--- src/rtl/sramarb_pkg.sv ---
// rtl/sramarb_pkg.sv - shared types and constants for the ZBT SRAM arbiter
package sramarb_pkg;

    localparam int A_SIZE = 18;
    localparam int DQ_W   = 36;

    // 0 = mutator, 1 = collector
    typedef logic req_id_t;

    typedef enum logic [1:0] {IDLE, ISSUE, TURN} arb_state_t;

    // DQ bus driver class: who drives DQ three cycles after the accept
    typedef enum logic [1:0] {RD_A, RD_B, WR} dq_class_t;

    typedef struct packed {
        logic            valid;
        logic            we;
        logic            bank;
        req_id_t         id;
        logic [DQ_W-1:0] wdata;
    } pipe_stage_t;

    function automatic dq_class_t dq_class(input logic is_wr, input logic is_bank_b);
        if (is_wr)
            return WR;
        else if (is_bank_b)
            return RD_B;
        else
            return RD_A;
    endfunction

endpackage

--- src/rtl/sramarb_sel_m.sv ---
// rtl/sramarb_sel_m.sv - arbiter FSM with DQ turnaround insertion; SRAMARB_RR_EN selects round-robin
module sramarb_sel_m
    import sramarb_pkg::*;
(
    input  logic       clk,
    input  logic       reset,
    input  logic [1:0] req,
    input  logic [1:0] we,
    input  logic [1:0] bank,
    output logic [1:0] gnt
);

    arb_state_t state_q, state_d;
    dq_class_t  last_class_q, last_class_d;
    req_id_t    winner;
    dq_class_t  cand_class;
    logic       grant_ok;

`ifdef SRAMARB_RR_EN
    req_id_t ptr_q, ptr_d;

    // On a tie the requester named by the pointer wins
    assign winner = (req == 2'b11) ? ptr_q : req[1];
    assign ptr_d  = grant_ok ? ~winner : ptr_q;
`else
    // Collector has fixed priority
    assign winner = req[1];
`endif

    assign cand_class = dq_class(we[winner], bank[winner]);

    // A candidate is held off only when the previous cycle accepted a different driver class
    assign grant_ok = !reset && (req != 2'b00)
                      && ((state_q != ISSUE) || (cand_class == last_class_q));

    assign last_class_d = grant_ok ? cand_class : last_class_q;

    // State register, class of the last accept and round-robin pointer
    always_ff @(posedge clk or posedge reset) begin
        if (reset) begin
            state_q      <= IDLE;
            last_class_q <= RD_A;
`ifdef SRAMARB_RR_EN
            ptr_q        <= 1'b0;
`endif
        end else begin
            state_q      <= state_d;
            last_class_q <= last_class_d;
`ifdef SRAMARB_RR_EN
            ptr_q        <= ptr_d;
`endif
        end
    end

    // Next state: ISSUE marks an accept this cycle, TURN a withheld class change
    always_comb begin
        state_d = state_q;
        unique case (state_q)
            IDLE:    state_d = (req != 2'b00) ? ISSUE : IDLE;
            ISSUE: begin
                if (req == 2'b00)
                    state_d = IDLE;
                else if (grant_ok)
                    state_d = ISSUE;
                else
                    state_d = TURN;
            end
            TURN:    state_d = (req != 2'b00) ? ISSUE : IDLE;
            default: state_d = IDLE;
        endcase
    end

    // Grant output: one-hot to the winner when the access may go this cycle
    always_comb begin
        gnt = 2'b00;
        if (grant_ok)
            gnt[winner] = 1'b1;
    end

endmodule

--- src/rtl/sramarb_m.sv ---
// rtl/sramarb_m.sv - two-requester ZBT SRAM arbiter top (SRAMARB_RR_EN selects round-robin)
module sramarb_m
    import sramarb_pkg::*;
(
    input  logic                   clk,
    input  logic                   reset,
    input  logic [1:0]             req,
    input  logic [1:0]             we,
    input  logic [1:0]             bank,
    input  logic [1:0][A_SIZE-1:0] addr,
    input  logic [1:0][DQ_W-1:0]   wdata,
    output logic [1:0]             gnt,
    output logic                   rvalid,
    output logic                   rid,
    output logic [DQ_W-1:0]        rdata,
    output logic [A_SIZE-1:0]      A_A,
    output logic [A_SIZE-1:0]      A_B,
    output logic                   WE_n_A,
    output logic                   WE_n_B,
    output logic                   OE_n_A,
    output logic                   OE_n_B,
    output logic                   ADV_A,
    output logic                   ADV_B,
    output logic                   CE_n,
    output logic                   CE2,
    output logic                   CE2_n,
    output logic                   CKE_n,
    output logic                   ZZ,
    output logic                   FT_n,
    output logic                   MODE,
    output logic [3:0]             BW_n,
    output logic [DQ_W-1:0]        dq_out,
    output logic                   dq_oe,
    input  logic [DQ_W-1:0]        dq_in
);

    logic              accept;
    req_id_t           acc_id;
    pipe_stage_t       s1_q, s1_d, s2_q, s2_d, s3_q, s3_d;
    logic [A_SIZE-1:0] a_a_q, a_a_d, a_b_q, a_b_d;
    logic              we_n_a_q, we_n_a_d, we_n_b_q, we_n_b_d;
    logic              rvalid_q, rvalid_d;
    req_id_t           rid_q, rid_d;
    logic [DQ_W-1:0]   rdata_q, rdata_d;
    logic              s3_rd, s3_wr;

    sramarb_sel_m u_sel (
        .clk   (clk),
        .reset (reset),
        .req   (req),
        .we    (we),
        .bank  (bank),
        .gnt   (gnt)
    );

    assign accept = |gnt;
    assign acc_id = gnt[1];

    // Accepted access loads stage 1 and the selected bank's address/WE_n pins
    always_comb begin
        s1_d     = '0;
        a_a_d    = a_a_q;
        a_b_d    = a_b_q;
        we_n_a_d = 1'b1;
        we_n_b_d = 1'b1;
        if (accept) begin
            s1_d.valid = 1'b1;
            s1_d.we    = we[acc_id];
            s1_d.bank  = bank[acc_id];
            s1_d.id    = acc_id;
            s1_d.wdata = wdata[acc_id];
            if (bank[acc_id]) begin
                a_b_d    = addr[acc_id];
                we_n_b_d = !we[acc_id];
            end else begin
                a_a_d    = addr[acc_id];
                we_n_a_d = !we[acc_id];
            end
        end
    end

    assign s3_rd = s3_q.valid && !s3_q.we;
    assign s3_wr = s3_q.valid &&  s3_q.we;

    // Pipeline advance and read-return capture (dq_in sampled at the end of the data cycle)
    always_comb begin
        s2_d     = s1_q;
        s3_d     = s2_q;
        rvalid_d = s3_rd;
        rid_d    = s3_rd ? s3_q.id : rid_q;
        rdata_d  = s3_rd ? dq_in : rdata_q;
    end

    // All state clears on reset so in-flight accesses never reach the bus or rvalid
    always_ff @(posedge clk or posedge reset) begin
        if (reset) begin
            s1_q     <= '0;
            s2_q     <= '0;
            s3_q     <= '0;
            a_a_q    <= '0;
            a_b_q    <= '0;
            we_n_a_q <= 1'b1;
            we_n_b_q <= 1'b1;
            rvalid_q <= 1'b0;
            rid_q    <= 1'b0;
            rdata_q  <= '0;
        end else begin
            s1_q     <= s1_d;
            s2_q     <= s2_d;
            s3_q     <= s3_d;
            a_a_q    <= a_a_d;
            a_b_q    <= a_b_d;
            we_n_a_q <= we_n_a_d;
            we_n_b_q <= we_n_b_d;
            rvalid_q <= rvalid_d;
            rid_q    <= rid_d;
            rdata_q  <= rdata_d;
        end
    end

    assign A_A    = a_a_q;
    assign A_B    = a_b_q;
    assign WE_n_A = we_n_a_q;
    assign WE_n_B = we_n_b_q;
    assign ADV_A  = 1'b0;
    assign ADV_B  = 1'b0;

    // Data-cycle pins come straight from stage 3 flops
    assign OE_n_A = !(s3_rd && !s3_q.bank);
    assign OE_n_B = !(s3_rd &&  s3_q.bank);
    assign dq_oe  = s3_wr;
    assign dq_out = s3_wr ? s3_q.wdata : '0;
    assign BW_n   = s3_wr ? 4'b0000 : 4'b1111;

    assign rvalid = rvalid_q;
    assign rid    = rid_q;
    assign rdata  = rdata_q;

    assign CE_n   = 1'b0;
    assign CE2    = 1'b1;
    assign CE2_n  = 1'b0;
    assign CKE_n  = 1'b0;
    assign ZZ     = 1'b0;
    assign FT_n   = 1'b1;
    assign MODE   = 1'b0;

endmodule
--- config.mk ---
export PLATFORM = asap7
export DESIGN_NAME = sramarb_m
export DESIGN_NICKNAME = d
export VERILOG_FILES = /design/src/rtl/sramarb_pkg.sv /design/src/rtl/sramarb_sel_m.sv /design/src/rtl/sramarb_m.sv
export SDC_FILE = /design/constraint.sdc
export NUM_CORES = 1
export LEC_CHECK = 0
export BUFFER_PORTS_ARGS = -buffer_cell BUFx2_ASAP7_75t_R
export CAP_MARGIN = 20
export CORE_MARGIN = 1.2
export CORE_UTILIZATION = 39
export CORNER = BC
export CTS_BUF_LIST = BUFx4_ASAP7_75t_R
export DETAILED_ROUTE_END_ITERATION = 8
export PLACE_DENSITY = 0.7
export REMOVE_ABC_BUFFERS = 1
export SLEW_MARGIN = 20
export SYNTH_ARGS = -nofsm -noshare
export SYNTH_HDL_FRONTEND = slang
export SYNTH_SLANG_ARGS = --single-unit
--- constraint.sdc ---
# times in ps, capacitances in fF
create_clock -name clk -period 1738 [get_ports clk]
set_input_delay 260.7 -clock clk [delete_from_list [all_inputs] [get_ports clk]]
set_output_delay 260.7 -clock clk [all_outputs]
set_load 1 [all_outputs]
==> qor.yml, run 1 <==
synthesis:
  yosysSeqAreaShare: 0.631
  synth_seq_cells: 200
  synth_area_um2: 120
  synthCells: 716
  yosysWarnings: 1
  syn_area_per_cell_um2: 0.168
  synth.distinct_cells: 30
worst_setup_path:
  critical_path_peak_fanout: 59
  start_kind: "primary input"
  cpMostUsedCell: "BUFx2"
  required_ps: 1477
  reg2reg_to: "rid$_DFFE_PP0P_"
  slowest_stage: "AO211x2"
  path_cells: "BUFx2, INVx2, AOI21x1, XNOR2x1, AO211x2, INVx3, AND2x4, BUFx2"
  crit_arrival_ps: 636
  reg2reg_setup_slack_ps: 1383
  critPathMaxStageDelay_ps: 80
  ff2ff_path_depth: 5
  path_class: "in2out"
  end_kind: "output pin"
  r2r-start: "s3_q[39]$_DFF_PP0_"
sta:
  max_freq_mhz: 1110
  max_slew_margin: 0.301
  fin_worst_skew_ps: 6.06
  rsz0062_at_grt: "false"
  fin_tns_setup_ps: 0
  final-setup-viol-count: 0
  hold_viol: 0
  worst_pin_slew_ps: 224
  min_period_ps: 897
  slew_viol_final: 0
  whs_ps: 26.0
  period_share: 0.516
run:
  maxCapViolations: 0
route:
  viasPerCell: 6.02
  drtIter0Drc: 250
  wl_m4_um: 393
  ant_nets: 0
  vias: 7866
  drt-total-wl_um: 2560
  wl_m2_um: 901
  remaining_drc_errors: 0
  dr.pass1.iters: 4
  wl_per_cell_um: 1.96
  route.m3.wl_um: 1100
die:
  dieHeight_um: 20.0
  std_cell_rows: 64
  start_util: 0.397
  die_area_um2: 398
  core-area_um2: 302
  io_pins: 282
  dieWidth_um: 20.0
layout:
  final_nets: 1318
  layoutNonFillerInstCount: 1306
  ff_latch_area_um2: 75.8
  drive_gt1_frac: 0.364
  final_common_cell: "BUFx2"
  fill_cells: 1585
  syn2layout_area_growth_pct: 29.1
  multiInputGateArea_um2: 32.6
  n_antenna_cell: 0
  final_cell_mix: "BUFx2 (272), TIEHIx1 (202), DFFASRHQNx1 (200)"
  post-route-util: 0.513
global_routing:
  grt_pass1_wl_um: 3960
  grt_use_total: 0.0770
  grt_pass1_vias: 7485
  grt-ovfl-total: 0
  grt_start_max_net_pins: 128
clock_tree:
  post_cts_resized: 0
  tritoncts: "done"
  clk_latency_ps: 60
  clock_path_buffers: 2
  root_buffer: "BUFx4"
  clk_pin_slew_ps: 27
  holdBufCountCts: 0
  htree_levels: 4
  clock-sinks: 200
  postCtsSetupBuffers: 0
  cts_buffers: 17
hold_path:
  worstHoldStart: "s2_q[1]$_DFF_PP0_"
  hold_class: "reg2reg"
  hold_depth: 1
  holdPathEnd: "s3_q[1]$_DFF_PP0_"
placement:
  placed_cells: 1274
  place_hpwl_um: 1890
  port_buffers: 272
  gp_congestion: 0.566
power:
  irDropWorstVdd_mv: 0.820
  power_density_nw_per_um2: 3580
  leakagePower_nw: 62.0
outcome:
  status: "completed"
registers in the layout, summed over array words and instances, names as in the netlist:
name / flops
WE_n_A: 1
u_sel.state_q: 2
s1_q: 40
rid: 1
A_A: 18
A_B: 18
s3_q: 40
u_sel.last_class_q: 2
rdata: 36
s2_q: 40
rvalid: 1
WE_n_B: 1
where the power goes:
part           switching (mW)  internal (mW)
Sequential             0.0283          0.223
Combinational          0.0976         0.0977
Clock                  0.0741         0.0348
Total                   0.200          0.355
cell families (layout without fill, tap and decap cells):
group                  Yosys count  after routing  share of synthesized area
AO/OA/AOI/OAI                  211            211                      0.207
XOR/XNOR                         1              1                    0.00146
buffers and inverters          220            475                     0.0968
flip-flops                     200            200                      0.631
other                            2            209                   0.000728
AND/OR/NAND/NOR                 82             82                     0.0626
stage by stage:
stage,area (µm²),power (mW),setup WS [ps]
3_3_place_gp,149,0.449,849
4_1_cts,155,0.558,845
5_1_grt,155,0.576,827
6_report,155,0.555,841
2_1_floorplan,125,0.387,811
3_5_place_dp,149,0.451,843
cells in the mapped netlist:
cell type / count / share of area
INVx3: 2 / 0.0012
OA211x2: 20 / 0.019
AO22x1: 7 / 0.0076
AO211x2: 2 / 0.0039
BUFx3: 11 / 0.0080
OR2x2: 3 / 0.0022
OAI21x1: 20 / 0.019
OR3x1: 2 / 0.0015
XNOR2x1: 1 / 0.0015
DFFASRHQNx1: 200 / 0.63
BUFx2: 36 / 0.022
OAI22x1: 1 / 0.0012
AND3x1: 3 / 0.0022
INVx2: 1 / 0.00049
AOI22x1: 36 / 0.044
AND5x1: 1 / 0.00097
OA21x2: 56 / 0.048
OR4x1: 2 / 0.0017
AND2x2: 4 / 0.0029
NAND2x1: 24 / 0.017
AOI21x1: 1 / 0.00097
AND2x4: 3 / 0.0036
BUFx6f: 4 / 0.0049
TIELOx1: 1 / 0.00036
AO21x1: 39 / 0.028
NAND2x2: 2 / 0.0024
AO22x2: 29 / 0.035
TIEHIx1: 1 / 0.00036
INVx1: 166 / 0.060
NOR2x1: 38 / 0.028
critical path, delay by kind of cell:
| family | cells | cell delay, ps |
|---|---|---|
| buffers and inverters | 4 | 168 |
| AOI/OAI and AO/OA | 2 | 117 |
| and+or+nand+nor | 1 | 32 |
| xor gates and xnor gates | 1 | 23 |
how the worst max path moves through the flow:
| stage | slack [ps] | from | cells past startpoint | endpoint |
|---|---|---|---|---|
| 2_1_floorplan | 811 | reset | 6 | A_B[0]$_DFFE_PP0P_ |
| 3_3_place_gp | 849 | req[1] | 8 | gnt[1] |
| 3_5_place_dp | 843 | req[1] | 8 | gnt[1] |
| 4_1_cts | 845 | req[1] | 8 | gnt[1] |
| 5_1_grt | 827 | req[1] | 8 | gnt[1] |
| 6_report | 841 | req[1] | 8 | gnt[1] |
cell type report:
type / count / share of cell area
Clock inverter: 14 / 0.0274
Timing Repair Buffer: 275 / 0.131
Tie cell: 209 / 0.0589
Sequential cell: 200 / 0.489
Inverter: 169 / 0.0483
Tap cell: 128 / 0.0241
Multi-Input combinational cell: 294 / 0.210
Clock buffer: 17 / 0.0112
routing by layer:
layer	vias up	share of wire	GRT usage
M7	-	0	0
M6	0	0	0
M5	2	0.066	0.0350
M4	149	0.15	0.0504
M3	573	0.43	0.135
M2	4199	0.35	0.164
M1	2943	-	-
Power figures use the tool's default switching activity.
==> inputs of run 2 (changes only) <==
ABC_AREA = 1   (was default)
PLACE_DENSITY = 0.72   (was 0.7)
clock period = 810 ps   (was 1738 ps; I/O delays follow)
==> run 2 against run 1 <==
Combinational power is 55% higher. Clock power up 96%. Via count rose by 3.2%. Count of clock-buffer cells in the layout up 1. Largest cell class unchanged. Non-clock buffer count increased by 4. Wire length is 0.59% lower. Synthesized cell count up 11%. Global-route usage shrank 0.077 points. Critical path depth rose by 1. Power rose by 73%. Setup slack lost 620 ps. Synthesized area grew 3.3%.
==> qor.yml, run 2 <==
outcome:
  status: "completed"
route:
  dr.pass1.iters: 2  # -2
  wl_per_cell_um: 1.83  # -6.7%
  remaining_drc_errors: 0  # unchanged
  vias: 8117  # +3.2%
  viasPerCell: 5.84  # -3.1%
  ant_nets: 0  # unchanged
  drtIter0Drc: 224  # -10%
  drt-total-wl_um: 2550  # -0.59%
clock_tree:
  cts_buffers: 17  # unchanged
  postCtsSetupBuffers: 0  # unchanged
  clock-sinks: 200  # unchanged
  htree_levels: 4  # unchanged
  clk_latency_ps: 58  # -2 ps
  tritoncts: "done"
  holdBufCountCts: 0  # unchanged
  post_cts_resized: 0  # unchanged
  clk_pin_slew_ps: 25  # -3 ps
  root_buffer: "BUFx4"
  clock_path_buffers: 2  # unchanged
synthesis:
  synth.area.top_cells: "DFFASRHQNx1 (61%), INVx1 (7.3%), NOR2x1 (6.0%)"
  yosys.area_share.simple: 0.128  # +0.0657
  synth_top_area_frac: 0.611  # -0.0203
  yosys.area_share.adder: 0  # unchanged
  synth_seq_cells: 200  # unchanged
  synthCells: 793  # +11%
  synthXorXnorAreaFrac: 0  # -0.00146
  yosysSeqAreaShare: 0.611  # -0.0203
  synth_compound_area_frac: 0.150  # -0.0573
  yosysWarnings: 1  # unchanged
  synth.distinct_cells: 26  # -13%
  syn_area_per_cell_um2: 0.157  # -6.7%
  synth_comb_area_leader: "compound AO/OA/AOI/OAI gates"
  synth_most_common_cell: "INVx1"
  synth_area_um2: 124  # +3.3%
  synthFlopType: "DFFASRHQNx1"
  synth_common_cells: "INVx1 (206), DFFASRHQNx1 (200), NOR2x1 (85)"
  synth_largest_area_cell: "DFFASRHQNx1"
  ys_async_sr_fraction: 1.00  # unchanged
die:
  core-area_um2: 312  # +3.1%
  start_util: 0.398  # +0.000752
  io_pins: 282  # unchanged
  die_area_um2: 410  # +2.9%
  dieWidth_um: 20.2  # +1.4%
  std_cell_rows: 65  # +1.6%
  dieHeight_um: 20.2  # +1.4%
worst_setup_path:
  start_kind: "primary input"
  critical_path_peak_fanout: 37  # -37%
  crit_buf_inv: 3  # -1
  path_cells: "BUFx2, INVx3, NAND2x1, NAND2x2, NAND3x1, AOI21x1, OAI21x1, NOR2x2, BUFx2"
  required_ps: 689  # -789 ps
  crit_arrival_ps: 463  # -173 ps
  reg2reg_to: "A_B[14]$_DFFE_PP0P_"
  ff2ff_path_depth: 8  # +3
  r2r-start: "u_sel.last_class_q[0]$_DFFE_PP0P_"
  critPathMaxStageDelay_ps: 60  # -20 ps
  cpMostUsedCell: "BUFx2"
  end_kind: "output pin"
  path_class: "in2out"
  crit_family: "buffers and inverters"
  slowest_stage: "INVx3"
  cp-startpoint: "req[1]"
  reg2reg_setup_slack_ps: 481  # -901 ps
power:
  power_density_nw_per_um2: 6090  # +70%
  leakagePower_nw: 59.4  # -4.3%
  irDropWorstVdd_mv: 1.61  # +97%
sta:
  fin_worst_skew_ps: 4.27  # -1.79 ps
  max_freq_mhz: 1710
  rsz0062_at_grt: "false"
  max_slew_margin: 0.334  # +0.0332
  period_share: 0.722
  min_period_ps: 585
  slew_viol_final: 0  # unchanged
  hold_viol: 0  # unchanged
  worst_pin_slew_ps: 213  # -10.6 ps
  final-setup-viol-count: 0  # unchanged
placement:
  gp_congestion: 0.575  # +1.5%
  place_hpwl_um: 1910  # +1.0%
  placed_cells: 1358  # +6.6%
  port_buffers: 272  # unchanged
hold_path:
  hold_class: "reg2reg"
  hold_depth: 1  # unchanged
  worstHoldStart: "s1_q[3]$_DFF_PP0_"
  holdPathEnd: "s2_q[3]$_DFF_PP0_"
layout:
  final_common_cell: "BUFx2"
  largestRegisters: "s1_q: 40 flops, s2_q: 40 flops, s3_q: 40 flops"
  final_nets: 1400  # +6.2%
  post-route-util: 0.507  # -0.00646
  n_antenna_cell: 0  # unchanged
  layoutNonFillerInstCount: 1391  # +6.5%
  syn2layout_area_growth_pct: 27.3
  drive_gt1_frac: 0.262  # -0.102
  final_cell_mix: "BUFx2 (272), INVx1 (205), TIEHIx1 (202)"
global_routing:
  grt-ovfl-total: 0  # unchanged
  grt_use_total: 0.0763  # -0.000774
  grt_pass1_vias: 7644  # +2.1%
  grt_start_max_net_pins: 105  # -18%
  grt_pass1_wl_um: 3960  # -0.13%
run:
  maxCapViolations: 0  # unchanged
run 2: cell types whose count changed after synthesis, moves of 29 or more:
cell,before,now
AO21x1,39,75
AO22x1,7,36
AO22x2,29,0
AOI22x1,36,0
INVx1,166,206
NOR2x1,38,85
OA21x2,56,0
run 2: logic make-up after synthesis:
kind of cell | Yosys count
other | 2
buffers and inverters | 258
flip-flops | 200
AND/OR/NAND/NOR | 159
AO/OA/AOI/OAI | 174
run 2: worst max-delay path by stage:
stage                     cells past startpoint          endpoint
after floorplan                               4            gnt[0]
after global placement                       10  WE_n_B$_DFF_PP1_
after detailed placement                     10  WE_n_B$_DFF_PP1_
after CTS                                     9            gnt[0]
after global routing                          9            gnt[1]
final                                         9            gnt[0]
run 2: worst register-to-register path, stage delays in order, from the launching register on:
cell,delay (ps)
DFFASRHQNx1,54
INVx1,22
NAND3x1,10
AOI21x1,14
OAI21x1,18
BUFx3,44
NOR2x1,102
OAI21x1,39
NAND2x1,13
run 2: cell type report:
cell class / instances / area (µm²)
fillers: 1627 / 154
well taps: 130 / 3.79
multi-input cells: 333 / 34.6
flip-flops and latches: 200 / 75.8
clock buffers: 18 / 1.84
repair buffers: 279 / 20.7
clock inverters: 14 / 2.90
tie cells: 209 / 9.14
inverters: 208 / 9.17
run 2: report_power, final:
group | internal (mW) | switching [mW] | total (mW)
logic | 0.145 | 0.157 | 0.302
registers | 0.397 | 0.0494 | 0.447
clock network | 0.0695 | 0.144 | 0.214
total | 0.611 | 0.351 | 0.962
run 2: per-layer routing:
metal	wire length, µm	share of wire	track usage
M7	0	0	0
M6	0	0	0
M5	160	0.063	0.0319
M4	329	0.13	0.0315
M3	1160	0.45	0.143
M2	899	0.35	0.171
run 2: per-stage QoR:
stage / hold slack (ps) / power [mW] / setup TNS (ps) / setup WS (ps) / area, µm²
global route: 27.8 / 1.00 / 0 / 219 / 158
CTS: 27.8 / 0.968 / 0 / 240 / 158
finish: 27.0 / 0.962 / 0 / 225 / 158
global placement: 30.9 / 0.754 / 0 / 237 / 153
detailed placement: 31.1 / 0.757 / 0 / 237 / 153
floorplan: 30.8 / 0.654 / -1622 / -75.3 / 129
==> inputs of run 3 (changes only) <==
PLACE_DENSITY = 0.7   (was 0.72)
clock period = 550 ps   (was 810 ps; I/O delays follow)
==> run 3 against run 2 <==
Critical path depth did not move. First-iteration DRC count fell by 2.7%. Worst hold slack got worse by 0.17 ps. Final cell count rose by 0.43%. Flip-flop and latch count did not move. Setup slack got worse by 110 ps. Die area did not move. Clock power rose by 49%. Global-route usage fell by 0.11 points. Clock skew rose by 1.2 ps. Critical path type unchanged. Largest cell class unchanged.
==> qor.yml, run 3 (synthesis results as in run 2) <==
outcome:
  status: "completed"
worst_setup_path:
  reg2reg_to: "A_A[17]$_DFFE_PP0P_"
  path_class: "in2out"
  start_kind: "primary input"
  required_ps: 468  # -221 ps
  critical_path_peak_fanout: 37  # unchanged
  end_kind: "output pin"
  reg2reg_setup_slack_ps: 268  # -213 ps
  crit_arrival_ps: 348  # -116 ps
  r2r-start: "u_sel.last_class_q[0]$_DFFE_PP0P_"
  ff2ff_path_depth: 8  # unchanged
power:
  power_density_nw_per_um2: 8930  # +47%
  leakagePower_nw: 60.4  # +1.7%
  totalPowerFinal_mw: 1.42  # +48%
  irDropWorstVdd_mv: 1.94  # +20%
sta:
  worst_pin_slew_ps: 155  # -58.2 ps
  fin_worst_skew_ps: 5.45  # +1.18 ps
  max_slew_margin: 0.516  # +0.182
  max_freq_mhz: 2320
  whs_ps: 26.8  # -0.165 ps
  hold_viol: 0  # unchanged
  final-setup-viol-count: 0  # unchanged
  slew_viol_final: 0  # unchanged
  min_period_ps: 430
  rsz0062_at_grt: "false"
  period_share: 0.782
placement:
  place_hpwl_um: 1890  # -0.96%
  gp_congestion: 0.547  # -4.9%
  placed_cells: 1362  # +0.29%
  port_buffers: 272  # unchanged
  placed_area_um2: 153  # +0.23%
clock_tree:
  holdBufCountCts: 0  # unchanged
  postCtsSetupBuffers: 0  # unchanged
  root_buffer: "BUFx4"
  tritoncts: "done"
  clock_path_buffers: 2  # unchanged
  clk_latency_ps: 60  # +2 ps
  post_cts_resized: 0  # unchanged
  clock-sinks: 200  # unchanged
  htree_levels: 4  # unchanged
  clk_pin_slew_ps: 24  # about the same
  cts_buffers: 17  # unchanged
layout:
  final_common_cell: "BUFx2"
  largestRegisters: "s1_q: 40 flops, s2_q: 40 flops, s3_q: 40 flops"
  final_nets: 1406  # +0.43%
  final_cell_area_um2: 159  # +0.69%
  n_antenna_cell: 0  # unchanged
  drive_gt1_frac: 0.265  # +0.00350
  multiInputGateArea_um2: 34.6  # unchanged
  layoutNonFillerInstCount: 1397  # +0.43%
  syn2layout_area_growth_pct: 28.2
  ff_latch_area_um2: 75.8  # unchanged
  final_cell_mix: "BUFx2 (272), INVx1 (205), TIEHIx1 (202)"
  fill_cells: 1576  # -3.1%
  post-route-util: 0.510  # +0.00351
global_routing:
  grt-ovfl-total: 0  # unchanged
  grt_pass1_vias: 7564  # -1.0%
  grt_pass1_wl_um: 3970  # +0.28%
  grt_use_total: 0.0752  # -0.00106
  grt_start_max_net_pins: 141  # +34%
die:
  std_cell_rows: 65  # unchanged
  dieHeight_um: 20.2  # unchanged
  die_area_um2: 410  # unchanged
  io_pins: 282  # unchanged
  dieWidth_um: 20.2  # unchanged
  start_util: 0.398  # unchanged
  core-area_um2: 312  # unchanged
route:
  drt-total-wl_um: 2500  # -1.7%
  drtIter0Drc: 218  # -2.7%
  wl_per_cell_um: 1.79  # -2.1%
  remaining_drc_errors: 0  # unchanged
  ant_nets: 0  # unchanged
  vias: 8072  # -0.55%
  dr.pass1.iters: 3  # +1
  viasPerCell: 5.78  # -0.98%
hold_path:
  holdPathEnd: "s2_q[32]$_DFF_PP0_"
  hold_class: "reg2reg"
  hold_depth: 1  # unchanged
  worstHoldStart: "s1_q[32]$_DFF_PP0_"
run:
  maxCapViolations: 0  # unchanged
==> run 3: worst max-delay path by stage <==
| stage | from | endpoint | slack (ps) | cells after the start |
|---|---|---|---|---|
| 2_1_floorplan | reset | A_B[0]$_DFFE_PP0P_ | -284 | 6 |
| 3_3_place_gp | req[1] | gnt[0] | 127 | 9 |
| 3_5_place_dp | req[1] | gnt[0] | 122 | 9 |
| 4_1_cts | req[1] | gnt[0] | 122 | 9 |
| 5_1_grt | req[1] | gnt[1] | 109 | 9 |
| 6_report | req[1] | gnt[0] | 120 | 9 |
==> run 3: final cells by class <==
type                            instances  area share
Sequential cell                       200       0.476
Multi-Input combinational cell        333       0.218
Timing Repair Buffer                  285       0.137
Inverter                              208      0.0576
Tie cell                              209      0.0575
Tap cell                              130      0.0238
Clock inverter                         13      0.0182
Clock buffer                           19      0.0122
==> run 3: report_power, final <==
group / switching, mW / total, mW / leakage [nW] / internal (mW)
combinational: 0.233 / 0.447 / 35.8 / 0.214
sequential: 0.0709 / 0.656 / 21.9 / 0.585
clock: 0.212 / 0.319 / 2.74 / 0.107
==> run 3: worst max-delay path: stages <==
cell     delay [ps]
BUFx2            26
BUFx3            40
NAND2x2          22
NAND2x2          30
NAND3x1          24
AOI21x1          11
OAI21x1          25
NOR2x2           34
BUFx2            30
==> run 3: per-stage QoR <==
stage | setup TNS, ps | setup slack [ps]
2_1_floorplan | -19452 | -284
3_3_place_gp | 0 | 127
3_5_place_dp | 0 | 122
4_1_cts | 0 | 122
5_1_grt | 0 | 109
6_report | 0 | 120
==> run 3: routing by layer <==
| metal | track usage | routed length [µm] | vias to the layer above |
|---|---|---|---|
| M1 | - | - | 3075 |
| M4 | 0.0325 | 325 | 163 |
| M6 | 0 | 0 | 0 |
| M5 | 0.0283 | 148 | 0 |
| M3 | 0.140 | 1130 | 545 |
| M2 | 0.171 | 900 | 4289 |
| M7 | 0 | 0 | - |
